--- config.mk ---
export PLATFORM = ihp-sg13g2
export DESIGN_NAME = seg_scan_driver
export DESIGN_NICKNAME = d
export VERILOG_FILES = /design/src/rtl/seg_pkg.sv /design/src/rtl/seg_glyph_rom.sv /design/src/rtl/seg_scan_driver.sv
export SDC_FILE = /design/constraint.sdc
export NUM_CORES = 1
export LEC_CHECK = 0
export ABC_AREA = 0
export CORE_MARGIN = 20
export CORE_UTILIZATION = 50
export CTS_CLUSTER_SIZE = 6
export DETAILED_ROUTE_END_ITERATION = 16
export DONT_BUFFER_PORTS = 1
export PLACE_DENSITY_LB_ADDON = 0.08
export SETUP_SLACK_MARGIN = 0.15
export SKIP_LAST_GASP = 1
export SLEW_MARGIN = 20
export SYNTH_ARGS = -nofsm -noshare
export SYNTH_HDL_FRONTEND = slang
export SYNTH_SLANG_ARGS = --single-unit
--- constraint.sdc ---
create_clock -name clk_in -period 2.5 [get_ports clk_in]
set_input_delay 0.5 -clock clk_in [delete_from_list [all_inputs] [get_ports clk_in]]
set_output_delay 0.5 -clock clk_in [all_outputs]
set_load 0.01 [all_outputs]
--- src/rtl/seg_pkg.sv ---
// Shared definitions for the 7-segment display path.
// Character codes are common to the game-status formatter (producer) and
// seg_scan_driver (consumer): 0..9 are decimal digits, 10 is BLANK, 11..35
// are letters, and 36..63 are unassigned and render as BLANK.
// Glyphs are active-low cathode patterns, bit0 = segment a .. bit6 = segment g.
package seg_pkg;

    typedef logic [5:0] char_t;
    typedef logic [6:0] glyph_t;

    localparam glyph_t    CAT_OFF = 7'h7F;
    localparam logic [7:0] AN_OFF = 8'hFF;

    localparam char_t CH_BLANK = 6'd10;
    localparam char_t CH_A     = 6'd11;
    localparam char_t CH_B     = 6'd12;
    localparam char_t CH_C     = 6'd13;
    localparam char_t CH_D     = 6'd14;
    localparam char_t CH_E     = 6'd15;
    localparam char_t CH_F     = 6'd16;
    localparam char_t CH_G     = 6'd17;
    localparam char_t CH_H     = 6'd18;
    localparam char_t CH_I     = 6'd19;
    localparam char_t CH_J     = 6'd20;
    localparam char_t CH_K     = 6'd21;
    localparam char_t CH_L     = 6'd22;
    localparam char_t CH_M     = 6'd23;
    localparam char_t CH_N     = 6'd24;
    localparam char_t CH_O     = 6'd25;
    localparam char_t CH_P     = 6'd26;
    localparam char_t CH_Q     = 6'd27;
    localparam char_t CH_R     = 6'd28;
    localparam char_t CH_S     = 6'd29;
    localparam char_t CH_T     = 6'd30;
    localparam char_t CH_U     = 6'd31;
    localparam char_t CH_V     = 6'd32;
    localparam char_t CH_W     = 6'd33;
    localparam char_t CH_X     = 6'd34;
    localparam char_t CH_Y     = 6'd35;

    // Digit-slot phase: anodes dark during GUARD, one digit lit during ACTIVE.
    typedef enum logic {
        PH_GUARD  = 1'b0,
        PH_ACTIVE = 1'b1
    } phase_t;

endpackage

--- src/rtl/seg_glyph_rom.sv ---
// Combinational character-code to 7-segment glyph decoder.
// Ports:
//   i_char   in   6  character code (seg_pkg::char_t)
//   o_glyph  out  7  active-low cathode pattern, bit0 = a .. bit6 = g
// Letters that a 7-segment display cannot draw distinctly reuse a close
// shape: K and X draw as H, M draws as n, V and W draw as U.
module seg_glyph_rom
    import seg_pkg::*;
(
    input  char_t  i_char,
    output glyph_t o_glyph
);

    always_comb begin
        o_glyph = CAT_OFF;
        case (i_char)
            6'd0:     o_glyph = 7'h40;
            6'd1:     o_glyph = 7'h79;
            6'd2:     o_glyph = 7'h24;
            6'd3:     o_glyph = 7'h30;
            6'd4:     o_glyph = 7'h19;
            6'd5:     o_glyph = 7'h12;
            6'd6:     o_glyph = 7'h02;
            6'd7:     o_glyph = 7'h78;
            6'd8:     o_glyph = 7'h00;
            6'd9:     o_glyph = 7'h10;
            CH_BLANK: o_glyph = CAT_OFF;
            CH_A:     o_glyph = 7'h08;
            CH_B:     o_glyph = 7'h03;
            CH_C:     o_glyph = 7'h46;
            CH_D:     o_glyph = 7'h21;
            CH_E:     o_glyph = 7'h06;
            CH_F:     o_glyph = 7'h0E;
            CH_G:     o_glyph = 7'h42;
            CH_H:     o_glyph = 7'h09;
            CH_I:     o_glyph = 7'h4F;
            CH_J:     o_glyph = 7'h61;
            CH_K:     o_glyph = 7'h09;
            CH_L:     o_glyph = 7'h47;
            CH_M:     o_glyph = 7'h2B;
            CH_N:     o_glyph = 7'h2B;
            CH_O:     o_glyph = 7'h40;
            CH_P:     o_glyph = 7'h0C;
            CH_Q:     o_glyph = 7'h18;
            CH_R:     o_glyph = 7'h2F;
            CH_S:     o_glyph = 7'h12;
            CH_T:     o_glyph = 7'h07;
            CH_U:     o_glyph = 7'h41;
            CH_V:     o_glyph = 7'h41;
            CH_W:     o_glyph = 7'h41;
            CH_X:     o_glyph = 7'h09;
            CH_Y:     o_glyph = 7'h11;
            default:  o_glyph = CAT_OFF;
        endcase
    end

endmodule

--- src/rtl/seg_scan_driver.sv ---
// Time-multiplexed driver for an 8-digit common-anode 7-segment display.
// Each digit owns SCAN_DIV clock cycles; the first GUARD_CYC cycles of a
// slot keep every anode off so the previous digit's cathodes cannot ghost
// onto the next one. The character buffer is copied once per frame so a
// frame never mixes old and new text, and the whole display can blink with
// a half-period of BLINK_FRAMES frames.
// Ports:
//   clk_in       in   1      system clock
//   rst_in       in   1      synchronous, active-high reset
//   char_in      in   8x6    char codes, char_in[i] drives an_out[i]
//   blink_en_in  in   1      1 = blink whole display
//   cat_out      out  7      cathodes, active-low, bit0 = a .. bit6 = g
//   an_out       out  8      anodes, active-low, at most one bit low
//   frame_out    out  1      1-cycle pulse when a new snapshot is taken
module seg_scan_driver
    import seg_pkg::*;
#(
    parameter int SCAN_DIV     = 100_000,
    parameter int GUARD_CYC    = 500,
    parameter int BLINK_FRAMES = 64
) (
    input  logic       clk_in,
    input  logic       rst_in,
    input  char_t      char_in [7:0],
    input  logic       blink_en_in,
    output glyph_t     cat_out,
    output logic [7:0] an_out,
    output logic       frame_out
);

    localparam int DIV_W = (SCAN_DIV > 1) ? $clog2(SCAN_DIV) : 1;
    localparam int BLK_W = (BLINK_FRAMES > 1) ? $clog2(BLINK_FRAMES) : 1;
    localparam logic [DIV_W-1:0] DIV_MAX = DIV_W'(SCAN_DIV - 1);
    localparam logic [DIV_W-1:0] GUARD_V = DIV_W'(GUARD_CYC);
    localparam logic [BLK_W-1:0] BLK_MAX = BLK_W'(BLINK_FRAMES - 1);

    logic [DIV_W-1:0] r_div_cnt;
    logic [2:0]       r_digit;
    logic [BLK_W-1:0] r_blink_cnt;
    logic             r_blink_off;
    logic             r_first;
    logic             r_frame;
    char_t            r_snap [7:0];
    logic [7:0]       r_an;
    glyph_t           r_cat;
    phase_t           r_phase;

    logic [DIV_W-1:0] w_div_nxt;
    logic             w_div_wrap;
    logic             w_frame_end;
    logic             w_blink_wrap;
    logic             w_snap_take;
    phase_t           w_phase_nxt;
    logic [7:0]       w_an_nxt;
    glyph_t           w_cat_nxt;
    glyph_t           w_glyph;

    assign w_div_wrap   = (r_div_cnt == DIV_MAX);
    assign w_div_nxt    = w_div_wrap ? '0 : r_div_cnt + 1'b1;
    assign w_frame_end  = w_div_wrap && (r_digit == 3'd7);
    assign w_blink_wrap = (r_blink_cnt == BLK_MAX);
    // The first cycle out of reset also loads the buffer, so the display
    // does not sit blank for a whole frame after reset.
    assign w_snap_take  = w_frame_end || r_first;

    seg_glyph_rom u_glyph_rom (
        .i_char  (r_snap[r_digit]),
        .o_glyph (w_glyph)
    );

    always_ff @(posedge clk_in) begin
        if (rst_in) begin
            r_phase <= PH_GUARD;
        end else begin
            r_phase <= w_phase_nxt;
        end
    end

    // Phase tracks the counter value being loaded, so r_phase always agrees
    // with r_div_cnt; the output registers below then add one cycle of latency.
    always_comb begin
        w_phase_nxt = (w_div_nxt < GUARD_V) ? PH_GUARD : PH_ACTIVE;
        w_an_nxt    = AN_OFF;
        w_cat_nxt   = CAT_OFF;
        if (r_phase == PH_ACTIVE && !(blink_en_in && r_blink_off)) begin
            w_an_nxt          = AN_OFF;
            w_an_nxt[r_digit] = 1'b0;
            w_cat_nxt         = w_glyph;
        end
    end

    always_ff @(posedge clk_in) begin
        if (rst_in) begin
            r_div_cnt   <= '0;
            r_digit     <= '0;
            r_blink_cnt <= '0;
            r_blink_off <= 1'b0;
            r_first     <= 1'b1;
            r_frame     <= 1'b0;
            r_an        <= AN_OFF;
            r_cat       <= CAT_OFF;
            for (int i = 0; i < 8; i++) begin
                r_snap[i] <= CH_BLANK;
            end
        end else begin
            r_div_cnt <= w_div_nxt;
            if (w_div_wrap) begin
                r_digit <= r_digit + 1'b1;
            end
            // Blink phase keeps counting even while blinking is disabled.
            if (w_frame_end) begin
                r_blink_cnt <= w_blink_wrap ? '0 : r_blink_cnt + 1'b1;
                if (w_blink_wrap) begin
                    r_blink_off <= ~r_blink_off;
                end
            end
            r_first <= 1'b0;
            r_frame <= w_snap_take;
            if (w_snap_take) begin
                r_snap <= char_in;
            end
            r_an  <= w_an_nxt;
            r_cat <= w_cat_nxt;
        end
    end

    assign an_out    = r_an;
    assign cat_out   = r_cat;
    assign frame_out = r_frame;

endmodule

==> metrics.json, run 1 <==
{
  "maxCapViolations": {"value": 0},
  "crit_family": {"value": "buffers and inverters"},
  "final_hold_viol_count": {"value": 0},
  "crit_path_frequent_cell": {"value": "sg13g2_buf_2"},
  "post_dr_vias_cell": {"value": 5.79},
  "cts_hold_buffers": {"value": 0},
  "metal3_wirelength": {"value": 6910, "unit": "um"},
  "yosys_most_used_dff": {"value": "sg13g2_dfrbpq_1"},
  "cts_made_buffers": {"value": 17},
  "worstSetupEndpointType": {"value": "flop"},
  "numPortBuffers": {"value": 0},
  "postCtsSetupBuffers": {"value": 0},
  "well_tap_count": {"value": 0},
  "setup_repair_after_global_routing_missed_its_margin": {"value": "no"},
  "netlist_instances": {"value": 511},
  "fanout_violations": {"value": 1},
  "clk_pin_slew": {"value": 0.04, "unit": "ns"},
  "crit_path_top_delay_cell": {"value": "sg13g2_a221oi_1"},
  "synth_seq_area_share": {"value": 0.493},
  "hold_path_class": {"value": "in -> reg"},
  "setup_viol_count_final": {"value": 0},
  "netlist_top_cells_area": {"value": "sg13g2_dfrbpq_1 49%, sg13g2_nand2_1 5.4%, sg13g2_mux2_1 5.1%"},
  "fin_tns_setup": {"value": 0, "unit": "ns"},
  "detail_route.wirelength.metal2": {"value": 7660, "unit": "um"},
  "fin_nets": {"value": 664},
  "timing.critical_path.required": {"value": 2.70, "unit": "ns"},
  "drv_slew": {"value": 0},
  "synth.ff_latch_count": {"value": 93},
  "pre_cts_ws": {"value": 0.583, "unit": "ns"},
  "chipWidth": {"value": 176, "unit": "um"},
  "cp_data_arrival_time": {"value": 2.15, "unit": "ns"},
  "cp_cell_sequence": {"value": "buf_2 > nor2b_1 > a221oi_1 > o21ai_1 > buf_1 > buf_2 > buf_2 > nor4_2 > nor3_1 > a22oi_1"},
  "worst_skew_pair.late_latency": {"value": 0.33, "unit": "ns"},
  "synth_cell_types": {"value": 39},
  "report.power.total": {"value": 3.02, "unit": "mW"},
  "min_period_over_period": {"value": 0.782},
  "layoutNonFillerInstCount": {"value": 614},
  "place.detailed.hpwl": {"value": 11500, "unit": "um"},
  "cts-htree-levels": {"value": 4},
  "layout-drive-gt1-share": {"value": 0.117},
  "firstDrtPassIters": {"value": 4},
  "cts.path.max_buffers": {"value": 2},
  "drc": {"value": 0},
  "synthDominantAreaCellType": {"value": "sg13g2_dfrbpq_1"},
  "timing.clock.skew": {"value": 0.00605, "unit": "ns"},
  "cellLeakagePower": {"value": 544, "unit": "nW"},
  "tightestPinTransition": {"value": 0.359, "unit": "ns"},
  "synth_area_per_cell": {"value": 18.1, "unit": "um2"},
  "wl": {"value": 14800, "unit": "um"},
  "synth_top_area_frac": {"value": 0.493},
  "crit_buf_inv": {"value": 4},
  "final_period_minus_worst_setup_slack": {"value": 1.95, "unit": "ns"},
  "violations": {"value": "max-fanout violations"},
  "power.ir.vdd_worst": {"value": 0.00453, "unit": "V"},
  "grtUsageTotal": {"value": 0.0671},
  "num-fill-cells": {"value": 957},
  "power_density": {"value": 303, "unit": "nW/um2"},
  "wire_per_inst": {"value": 24.1, "unit": "um"},
  "cts.sink_count": {"value": 93},
  "place_congestion": {"value": 0.504},
  "die_h": {"value": 176, "unit": "um"},
  "place.detailed.instances": {"value": 594},
  "initial_utilization": {"value": 0.516},
  "io_pins": {"value": 67},
  "cts.repair.resized": {"value": 0},
  "worst_path_largest_cell_delay": {"value": 0.25, "unit": "ns"},
  "area_growth": {"value": 7.71, "unit": "%"},
  "grt_first_pass_wirelength": {"value": 23600, "unit": "um"},
  "grt-ovfl-total": {"value": 0},
  "max-slew-margin-rel": {"value": 0.857},
  "clock_tree_from_tritoncts": {"value": "done"},
  "synth.yosys.warnings": {"value": 1},
  "criticalPathCategory": {"value": "reg -> reg"},
  "dieArea": {"value": 31000, "unit": "um2"},
  "antenna_cells": {"value": 0},
  "fin_ws": {"value": 0.546, "unit": "ns"},
  "startpoint_type": {"value": "flop"},
  "metal4RoutedLength": {"value": 207, "unit": "um"},
  "core.rowCount": {"value": 35},
  "timing.critical_path.fanout_max": {"value": 8},
  "cts.root.buffer_cell": {"value": "sg13g2_buf_4"},
  "floorplan.core_area": {"value": 17900, "unit": "um2"},
  "mappedNetlistArea": {"value": 9250, "unit": "um2"},
  "vias_in_the_first_global_route": {"value": 3695},
  "antenna_found_initial": {"value": 0},
  "vias": {"value": 3556},
  "first_iter_violations": {"value": 124},
  "drt.antenna.violating_nets": {"value": 0},
  "largest_net_degree_at_the_start_of_global_routing": {"value": 73},
  "result_of_the_run": {"value": "complete, but fails checks"},
  "fmaxAchievable": {"value": 512, "unit": "MHz"}
}
==> through the flow <==
step | util | hold WS (ns) | instance area, um2
2_1_floorplan | - | 0.273 | 9910
3_3_place_gp | 0.533 | 0.280 | 9550
3_5_place_dp | 0.533 | 0.286 | 9550
4_1_cts | 0.556 | 0.219 | 9960
5_1_grt | 0.556 | 0.207 | 9960
6_report | 0.556 | 0.213 | 9960
==> path summary, 6_finish.rpt <==
check	cells after the start	slack, ns	start	endpoint
worst max-delay path	10	0.55	r_digit[0]$_SDFFE_PP0P_	cat_out[6]$_SDFF_PP1_
worst min-delay path	0	0.21	rst_in	r_first$_DFF_P_
worst max register to register	10	0.55	r_digit[0]$_SDFFE_PP0P_	cat_out[6]$_SDFF_PP1_
worst min register to register	2	0.29	r_snap[5]$_SDFFE_PP0P_	r_snap[5]$_SDFFE_PP0P_
==> cells in the mapped netlist, types with 3 or more instances <==
| master | n |
|---|---|
| sg13g2_nand3_1 | 11 |
| sg13g2_nor3_1 | 12 |
| sg13g2_nand2_1 | 69 |
| sg13g2_and4_1 | 3 |
| sg13g2_xnor2_1 | 16 |
| sg13g2_nor2b_1 | 6 |
| sg13g2_o21ai_1 | 16 |
| sg13g2_a221oi_1 | 11 |
| sg13g2_a22oi_1 | 5 |
| sg13g2_inv_1 | 10 |
| sg13g2_nand2b_1 | 8 |
| sg13g2_nor2_1 | 48 |
| sg13g2_mux4_1 | 7 |
| sg13g2_nor4_1 | 4 |
| sg13g2_buf_8 | 6 |
| sg13g2_buf_16 | 4 |
| sg13g2_xor2_1 | 11 |
| sg13g2_nand4_1 | 8 |
| sg13g2_or2_1 | 21 |
| sg13g2_dfrbpq_1 | 93 |
| sg13g2_mux2_1 | 26 |
| sg13g2_nor4_2 | 3 |
| sg13g2_nand2_2 | 20 |
| sg13g2_buf_2 | 13 |
| sg13g2_a21oi_2 | 21 |
| sg13g2_and2_1 | 5 |
| sg13g2_buf_4 | 4 |
| sg13g2_a21oi_1 | 23 |
| sg13g2_buf_1 | 13 |
==> layer usage <==
layer,track usage,share of wire,vias to the layer above
Metal1,-,-,1924
Metal2,0.162,0.52,1590
Metal3,0.112,0.47,42
Metal4,0,0.014,0
Metal5,0,0,-
==> cells by family (layout without fill, tap and decap cells) <==
| group | after synthesis | count (layout) | synth area share |
|---|---|---|---|
| and+or+nand+nor | 229 | 229 | 0.218 |
| DFF | 93 | 93 | 0.493 |
| AOI/OAI and AO/OA | 76 | 76 | 0.0944 |
| buffers and inverters | 52 | 63 | 0.0716 |
| muxes | 33 | 33 | 0.0799 |
| xor gates and xnor gates | 27 | 27 | 0.0424 |
| other | 1 | 93 | 0.000785 |
==> flip-flops by register name (all words and copies together), names as in the netlist, 3 cells and up <==
register,count
cat_out,7
an_out,8
r_digit,3
r_snap,48
r_div_cnt,17
r_blink_cnt,6
==> power breakdown <==
group | switching, mW | internal [mW]
clock network | 0.363 | 0.486
registers | 0.0172 | 2.00
logic | 0.0870 | 0.0632
==> worst reg2reg max path, stage by stage (launching register included) <==
cell	delay (ns)
sg13g2_dfrbpq_1	0.23
sg13g2_buf_2	0.17
sg13g2_nor2b_1	0.14
sg13g2_a221oi_1	0.25
sg13g2_o21ai_1	0.24
sg13g2_buf_1	0.18
sg13g2_buf_2	0.14
sg13g2_buf_2	0.10
sg13g2_nor4_2	0.19
sg13g2_nor3_1	0.08
sg13g2_a22oi_1	0.10
==> cell type report <==
class / instances / area (um2) / area share
Inverter: 12 / 68.9 / 0.00692
Sequential cell: 93 / 4560 / 0.457
Multi-Input combinational cell: 365 / 4020 / 0.404
Timing Repair Buffer: 31 / 230 / 0.0231
Tie cell: 93 / 675 / 0.0678
Clock buffer: 17 / 392 / 0.0394
Clock inverter: 3 / 16.3 / 0.00164
==> cell usage in the layout, fill, tap and decap left out, drive strengths merged, types with 7 or more instances in the layout <==
cell	n
dfrbpq	93
tiehi	93
nand2	89
nor2	50
buf	48
a21oi	44
mux2	26
or2	22
xnor2	16
o21ai	16
inv	15
nor3	13
nand3	11
xor2	11
a221oi	11
nand4	8
nand2b	8
mux4	7
nor4	7
Note: power is estimated with default switching activity, not from simulation.
==> run 2: changes to the inputs <==
==> constraint.sdc (replaced) <==
create_clock -name clk_in -period 2 [get_ports clk_in]
set_input_delay 0.4 -clock clk_in [delete_from_list [all_inputs] [get_ports clk_in]]
set_output_delay 0.4 -clock clk_in [all_outputs]
set_load 0.01 [all_outputs]
==> metrics.json, run 2 (same netlist as run 1, synthesis figures left out) <==
{
  "firstDrtPassIters": {"value": 4, "change": "unchanged"},
  "fin_nets": {"value": 675, "change": "+1.7%"},
  "startpoint_type": {"value": "flop"},
  "cts_hold_buffers": {"value": 0, "change": "unchanged"},
  "drv_slew": {"value": 0, "change": "unchanged"},
  "mostFrequentLayoutCells": {"value": "93 x sg13g2_dfrbpq_1, 93 x sg13g2_tiehi, 69 x sg13g2_nand2_1"},
  "grt_busiest_layer": {"value": "Metal2"},
  "layoutNonFillerInstCount": {"value": 625, "change": "+1.8%"},
  "timing.critical_path.fanout_max": {"value": 8, "change": "unchanged"},
  "launch_instance_of_the_worst_register_to_register_path": {"value": "r_div_cnt[0]$_SDFF_PP0_"},
  "maxCapViolations": {"value": 0, "change": "unchanged"},
  "report.power.total": {"value": 3.79, "unit": "mW", "change": "+25%"},
  "reg_with_most_ffs": {"value": "r_snap"},
  "first_iter_violations": {"value": 138, "change": "+11%"},
  "antenna_cells": {"value": 0, "change": "unchanged"},
  "dieArea": {"value": 31000, "unit": "um2", "change": "unchanged"},
  "setup_viol_count_final": {"value": 0, "change": "unchanged"},
  "grt_first_pass_wirelength": {"value": 23600, "unit": "um", "change": "+0.18%"},
  "largest_net_degree_at_the_start_of_global_routing": {"value": 73, "change": "unchanged"},
  "numPortBuffers": {"value": 0, "change": "unchanged"},
  "clk_pin_slew": {"value": 0.03, "unit": "ns", "change": "about the same"},
  "place_congestion": {"value": 0.516, "change": "+2.3%"},
  "post_dr_vias_cell": {"value": 5.72, "change": "-1.3%"},
  "cellLeakagePower": {"value": 529, "unit": "nW", "change": "-2.7%"},
  "drc": {"value": 0, "change": "unchanged"},
  "tightestPinTransition": {"value": 0.298, "unit": "ns", "change": "-0.0619 ns"},
  "min_period_over_period": {"value": 0.860, "change": "+0.0784"},
  "fin_tns_setup": {"value": 0, "unit": "ns", "change": "unchanged"},
  "wire_per_inst": {"value": 23.8, "unit": "um", "change": "-0.90%"},
  "setup_repair_after_global_routing_missed_its_margin": {"value": "yes"},
  "num-fill-cells": {"value": 984, "change": "+2.8%"},
  "well_tap_count": {"value": 0, "change": "unchanged"},
  "max-slew-margin-rel": {"value": 0.881, "change": "+0.0247"},
  "grtUsageTotal": {"value": 0.0672, "change": "+0.0000958"},
  "vias": {"value": 3574, "change": "+0.51%"},
  "vias_in_the_first_global_route": {"value": 3776, "change": "+2.2%"},
  "grt-ovfl-total": {"value": 0, "change": "unchanged"},
  "timing.clock.skew": {"value": 0.00396, "unit": "ns", "change": "-0.00208 ns"},
  "die_h": {"value": 176, "unit": "um", "change": "unchanged"},
  "final_period_minus_worst_setup_slack": {"value": 1.72, "unit": "ns", "change": "-0.234 ns"},
  "antenna_found_initial": {"value": 0, "change": "unchanged"},
  "worst_skew_pair.late_latency": {"value": 0.33, "unit": "ns", "change": "about the same"},
  "criticalPathCategory": {"value": "reg -> reg"},
  "timing.critical_path.required": {"value": 2.21, "unit": "ns", "change": "-0.49 ns"},
  "cts.sink_count": {"value": 93, "change": "unchanged"},
  "hold_path_class": {"value": "in -> reg"},
  "cts-htree-levels": {"value": 4, "change": "unchanged"},
  "min-delay-start": {"value": "rst_in"},
  "drt.antenna.violating_nets": {"value": 0, "change": "unchanged"},
  "initial_utilization": {"value": 0.516, "change": "unchanged"},
  "violations": {"value": "max-fanout violations"},
  "layout-drive-gt1-share": {"value": 0.138, "change": "+0.0203"},
  "use_metal2": {"value": 0.162, "change": "+0.000440"},
  "clock_tree_from_tritoncts": {"value": "done"},
  "result_of_the_run": {"value": "complete, but fails checks"},
  "grtUsagemetal3": {"value": 0.112, "change": "unchanged"},
  "final_hold_viol_count": {"value": 0, "change": "unchanged"},
  "cts.path.max_buffers": {"value": 2, "change": "unchanged"},
  "metal4_usage": {"value": 0, "change": "unchanged"},
  "largest_register_ff_count": {"value": 48, "change": "unchanged"},
  "place.detailed.hpwl": {"value": 11600, "unit": "um", "change": "+0.98%"},
  "core.rowCount": {"value": 35, "change": "unchanged"},
  "cp-startpoint": {"value": "r_div_cnt[0]$_SDFF_PP0_"},
  "floorplan.core_area": {"value": 17900, "unit": "um2", "change": "unchanged"},
  "place.detailed.instances": {"value": 598, "change": "+0.67%"},
  "wl": {"value": 14900, "unit": "um", "change": "+0.87%"},
  "cts.root.buffer_cell": {"value": "sg13g2_buf_4"},
  "power.ir.vdd_worst": {"value": 0.00458, "unit": "V", "change": "+1.1%"},
  "power_density": {"value": 375, "unit": "nW/um2", "change": "+23%"},
  "fmaxAchievable": {"value": 581, "unit": "MHz", "change": "+14%"},
  "chipWidth": {"value": 176, "unit": "um", "change": "unchanged"},
  "worstSetupEndpointType": {"value": "flop"},
  "ff_latch_area": {"value": 4560, "unit": "um2", "change": "unchanged"},
  "io_pins": {"value": 67, "change": "unchanged"},
  "cp_data_arrival_time": {"value": 1.93, "unit": "ns", "change": "-0.22 ns"},
  "cts_made_buffers": {"value": 17, "change": "unchanged"},
  "fanout_violations": {"value": 1, "change": "unchanged"},
  "multi_input_comb_area": {"value": 4040, "unit": "um2", "change": "+0.59%"},
  "area_growth": {"value": 9.34, "unit": "%"}
}
[run 2: final timing paths]
check        slack, ns                      end  cells after the start
min reg2reg       0.29  r_snap[22]$_SDFFE_PP0P_                      2
max reg2reg       0.28  r_snap[20]$_SDFFE_PP0P_                      9
max               0.28  r_snap[20]$_SDFFE_PP0P_                      9
min               0.12          r_first$_DFF_P_                      0
[run 2: power by group]
part	switching, mW	internal [mW]
Sequential	0.0224	2.51
Combinational	0.109	0.0842
Clock	0.458	0.607
[run 2: worst max-delay path, cell delays in order (launching register included)]
cell             delay [ns]
sg13g2_dfrbpq_1        0.24
sg13g2_and4_2          0.22
sg13g2_and2_2          0.13
sg13g2_and4_2          0.21
sg13g2_and3_2          0.20
sg13g2_or2_2           0.16
sg13g2_buf_4           0.15
sg13g2_buf_2           0.15
sg13g2_nand2_1         0.08
sg13g2_a21oi_1         0.07
[run 2: area by class of cell]
class                           instances  area share
Clock buffer                           17      0.0388
Clock inverter                          3     0.00162
Inverter                               12     0.00682
Multi-Input combinational cell        365       0.400
Sequential cell                        93       0.451
Tie cell                               93      0.0668
Timing Repair Buffer                   42      0.0354
[run 2: per-layer routing]
layer   vias to the layer above  routed length, um
Metal4                        0                355
Metal5                        -                  0
Metal1                     1943                  -
Metal2                     1558               7640
Metal3                       73               6910
[run 2: stage by stage]
step | hold WS [ns] | utilization | setup WS, ns | instance area [um2]
finish | 0.118 | 0.565 | 0.280 | 10100
detailed placement | 0.286 | 0.537 | 0.197 | 9620
global route | 0.103 | 0.565 | 0.135 | 10100
global placement | 0.281 | 0.537 | 0.235 | 9620
CTS | 0.120 | 0.560 | 0.179 | 10000
floorplan | 0.273 | - | 0.412 | 9910
[run 2: timing repair]
action / 4_1_cts / 5_1_grt
endpoints found under the setup margin: 0 / 39
gates resized for setup: 0 / 8
setup buffers: 0 / 7
==> run 3: changes to the inputs <==
--- a/config.mk
+++ b/config.mk
@@ -7,7 +7,7 @@
 export LEC_CHECK = 0
 export ABC_AREA = 0
 export CORE_MARGIN = 20
-export CORE_UTILIZATION = 50
+export CORE_UTILIZATION = 40
 export CTS_CLUSTER_SIZE = 6
 export DETAILED_ROUTE_END_ITERATION = 16
 export DONT_BUFFER_PORTS = 1
==> constraint.sdc (replaced) <==
create_clock -name clk_in -period 1.39 [get_ports clk_in]
set_input_delay 0.278 -clock clk_in [delete_from_list [all_inputs] [get_ports clk_in]]
set_output_delay 0.278 -clock clk_in [all_outputs]
set_load 0.01 [all_outputs]
==> metrics.json, run 3 (same netlist as run 1, synthesis figures left out) <==
{
  "result_of_the_run": {"value": "complete, but fails checks"},
  "violations": {"value": "max-fanout violations, negative setup slack"},
  "reg2regPathDepth": {"value": 11, "change": "+2"},
  "drv_slew": {"value": 0, "change": "unchanged"},
  "tightestPinTransition": {"value": 0.208, "unit": "ns", "change": "-0.0893 ns"},
  "cts_hold_buffers": {"value": 0, "change": "unchanged"},
  "r2r_slack": {"value": -0.08, "unit": "ns", "change": "-0.36 ns"},
  "power.ir.vdd_worst": {"value": 0.0173, "unit": "V", "change": "+280%"},
  "postPlaceCellArea": {"value": 10300, "unit": "um2", "change": "+7.5%"},
  "fin_nets": {"value": 784, "change": "+16%"},
  "setup_viol_count_final": {"value": 29, "change": "+29"},
  "metal4RoutedLength": {"value": 383, "unit": "um", "change": "+7.9%"},
  "cts_made_buffers": {"value": 17, "change": "unchanged"},
  "maxCapViolations": {"value": 0, "change": "unchanged"},
  "utilization": {"value": 0.543, "change": "-0.0216"},
  "floorplan.core_area": {"value": 22400, "unit": "um2", "change": "+25%"},
  "hold_path_class": {"value": "in -> reg"},
  "power_density": {"value": 542, "unit": "nW/um2", "change": "+45%"},
  "worst_path_largest_cell_delay": {"value": 0.24, "unit": "ns", "change": "about the same"},
  "chipWidth": {"value": 192, "unit": "um", "change": "+9.1%"},
  "cts.root.buffer_cell": {"value": "sg13g2_buf_8"},
  "core.rowCount": {"value": 39, "change": "+11%"},
  "place.detailed.hpwl": {"value": 13000, "unit": "um", "change": "+12%"},
  "crit_path_frequent_cell": {"value": "sg13g2_buf_2"},
  "startpoint_type": {"value": "flop"},
  "num-fill-cells": {"value": 1251, "change": "+27%"},
  "cts.path.max_buffers": {"value": 2, "change": "unchanged"},
  "timing.critical_path.required": {"value": 1.57, "unit": "ns", "change": "-0.64 ns"},
  "holdPathStages": {"value": 0, "change": "unchanged"},
  "final_period_minus_worst_setup_slack": {"value": 1.47, "unit": "ns", "change": "-0.248 ns"},
  "grtUsageTotal": {"value": 0.0656, "change": "-0.00152"},
  "drc": {"value": 0, "change": "unchanged"},
  "cts-htree-levels": {"value": 4, "change": "unchanged"},
  "numPortBuffers": {"value": 0, "change": "unchanged"},
  "timing.critical_path.fanout_max": {"value": 6, "change": "-2"},
  "grt-ovfl-total": {"value": 0, "change": "unchanged"},
  "launch_instance_of_the_worst_register_to_register_path": {"value": "r_digit[0]$_SDFFE_PP0P_"},
  "worstSetupEndpointType": {"value": "flop"},
  "max-slew-margin-rel": {"value": 0.917, "change": "+0.0356"},
  "wl": {"value": 17200, "unit": "um", "change": "+15%"},
  "wire_per_inst": {"value": 23.4, "unit": "um", "change": "-1.9%"},
  "area_growth": {"value": 31.3, "unit": "%"},
  "mostFrequentLayoutCells": {"value": "93 x sg13g2_tiehi, 90 x sg13g2_dfrbpq_1, 88 x sg13g2_buf_1"},
  "mostFrequentLayoutCell": {"value": "sg13g2_tiehi"},
  "grt_first_pass_wirelength": {"value": 27100, "unit": "um", "change": "+14%"},
  "reg_with_most_ffs": {"value": "r_snap"},
  "io_pins": {"value": 67, "change": "unchanged"},
  "die_h": {"value": 192, "unit": "um", "change": "+9.1%"},
  "well_tap_count": {"value": 0, "change": "unchanged"},
  "place_congestion": {"value": 0.517, "change": "about the same"},
  "timing.hold.worst_endpoint": {"value": "r_first$_DFF_P_"},
  "clk_pin_slew": {"value": 0.03, "unit": "ns", "change": "about the same"},
  "min_period_over_period": {"value": 1.06, "change": "+0.199"},
  "vias_in_the_first_global_route": {"value": 4226, "change": "+12%"},
  "initial_utilization": {"value": 0.414, "change": "-0.103"},
  "metal3_wirelength": {"value": 7250, "unit": "um", "change": "+4.9%"},
  "vias": {"value": 3948, "change": "+10%"},
  "fin_ws": {"value": -0.0820, "unit": "ns", "change": "-0.362 ns"},
  "clock_tree_from_tritoncts": {"value": "done"},
  "first_iter_violations": {"value": 193, "change": "+40%"},
  "fanout_violations": {"value": 1, "change": "unchanged"},
  "cts.sink_count": {"value": 93, "change": "unchanged"},
  "largest_register_ff_count": {"value": 48, "change": "unchanged"},
  "cp_cell_sequence": {"value": "buf_8 > mux2_1 > a221oi_1 > nor2_1 > buf_2 > nor4_2 > a21oi_2 > buf_1 > buf_2 > nor2_2 > o21ai_1"},
  "final_cell_area": {"value": 12100, "unit": "um2", "change": "+20%"},
  "firstDrtPassIters": {"value": 4, "change": "unchanged"},
  "criticalPathCategory": {"value": "reg -> reg"},
  "detail_route.wirelength.metal2": {"value": 9550, "unit": "um", "change": "+25%"},
  "timing.clock.skew": {"value": 0.00588, "unit": "ns", "change": "+0.00192 ns"},
  "final_hold_viol_count": {"value": 0, "change": "unchanged"},
  "crit_path_top_delay_cell": {"value": "sg13g2_dfrbpq_2"},
  "post_dr_vias_cell": {"value": 5.38, "change": "-5.9%"},
  "fmaxAchievable": {"value": 679, "unit": "MHz", "change": "+17%"},
  "worst_skew_pair.late_latency": {"value": 0.30, "unit": "ns", "change": "-0.03 ns"},
  "min-delay-start": {"value": "rst_in"},
  "antenna_found_initial": {"value": 0, "change": "unchanged"},
  "layout-drive-gt1-share": {"value": 0.266, "change": "+0.128"},
  "pre_cts_ws": {"value": -0.158, "unit": "ns", "change": "-0.355 ns"},
  "cellLeakagePower": {"value": 719, "unit": "nW", "change": "+36%"},
  "cp_data_arrival_time": {"value": 1.65, "unit": "ns", "change": "-0.28 ns"},
  "dieArea": {"value": 36900, "unit": "um2", "change": "+19%"},
  "drt.antenna.violating_nets": {"value": 0, "change": "unchanged"},
  "setup_repair_after_global_routing_missed_its_margin": {"value": "yes"},
  "crit-reg2reg-capture": {"value": "cat_out[4]$_SDFF_PP1_"},
  "antenna_cells": {"value": 0, "change": "unchanged"},
  "largest_net_degree_at_the_start_of_global_routing": {"value": 73, "change": "unchanged"}
}
## run 3: changes by cell type in the layout (fill, tap and decap cells not counted), sizes merged
| cell | previous run | this run |
|---|---|---|
| buf | 59 | 168 |
## run 3: where the power goes
group          switching, mW  internal [mW]  total [mW]
sequential            0.0328           3.61        3.64
clock                  0.801           1.73        2.53
combinational          0.192          0.216       0.409
total                   1.03           5.56        6.58
## run 3: layout make-up
cell class	instances	area [um2]	share of cell area
clock buffers	17	749	0.0617
clock inverters	3	16.3	0.00135
inverters	12	76.2	0.00628
multi-input cells	365	4270	0.352
flip-flops and latches	93	4560	0.376
tie cells	93	675	0.0556
repair buffers	151	1790	0.148
## run 3: per-layer routing
layer	global-route usage	share of wire
Metal5	0	0
Metal4	0.00110	0.022
Metal3	0.103	0.42
Metal2	0.166	0.56
## run 3: through the flow
| step | cells | setup TNS, ns | power [mW] | hold WS (ns) |
|---|---|---|---|---|
| after floorplan | 603 | -6.28 | 3.95 | 0.273 |
| after global placement | 666 | -2.21 | 3.99 | 0.283 |
| after detailed placement | 666 | -2.34 | 4.00 | 0.290 |
| after CTS | 719 | -1.09 | 6.62 | 0.0550 |
| after global routing | 734 | -4.59 | 6.79 | 0.0148 |
| final | 734 | -0.695 | 6.58 | 0.0252 |
## run 3: repair_timing
action / in CTS / in global routing
endpoints found under the hold margin: 0 / 0
pin swaps: 44 / 26
endpoints found under the setup margin: 65 / 77
gates resized for setup: 73 / 44
setup buffers: 33 / 15
## run 3: how the worst max path moves through the flow
stage	start	endpoint	slack [ns]	depth (start not counted)
floorplan	r_div_cnt[0]$_SDFF_PP0_	r_snap[9]$_SDFFE_PP1P_	-0.19	12
global placement	r_digit[1]$_SDFFE_PP0P_	cat_out[3]$_SDFF_PP1_	-0.15	9
detailed placement	r_digit[1]$_SDFFE_PP0P_	cat_out[3]$_SDFF_PP1_	-0.16	8
CTS	r_digit[1]$_SDFFE_PP0P_	cat_out[3]$_SDFF_PP1_	-0.06	9
global route	r_digit[1]$_SDFFE_PP0P_	cat_out[6]$_SDFF_PP1_	-0.20	10
finish	r_digit[0]$_SDFFE_PP0P_	cat_out[4]$_SDFF_PP1_	-0.08	11
## run 3: critical path: cells and delay by family (launching register included)
kind,cells,cell delay [ns]
flops,1,0.24
buf+inv,4,0.35
compound gates,3,0.29
mux,1,0.15
simple gates,3,0.33
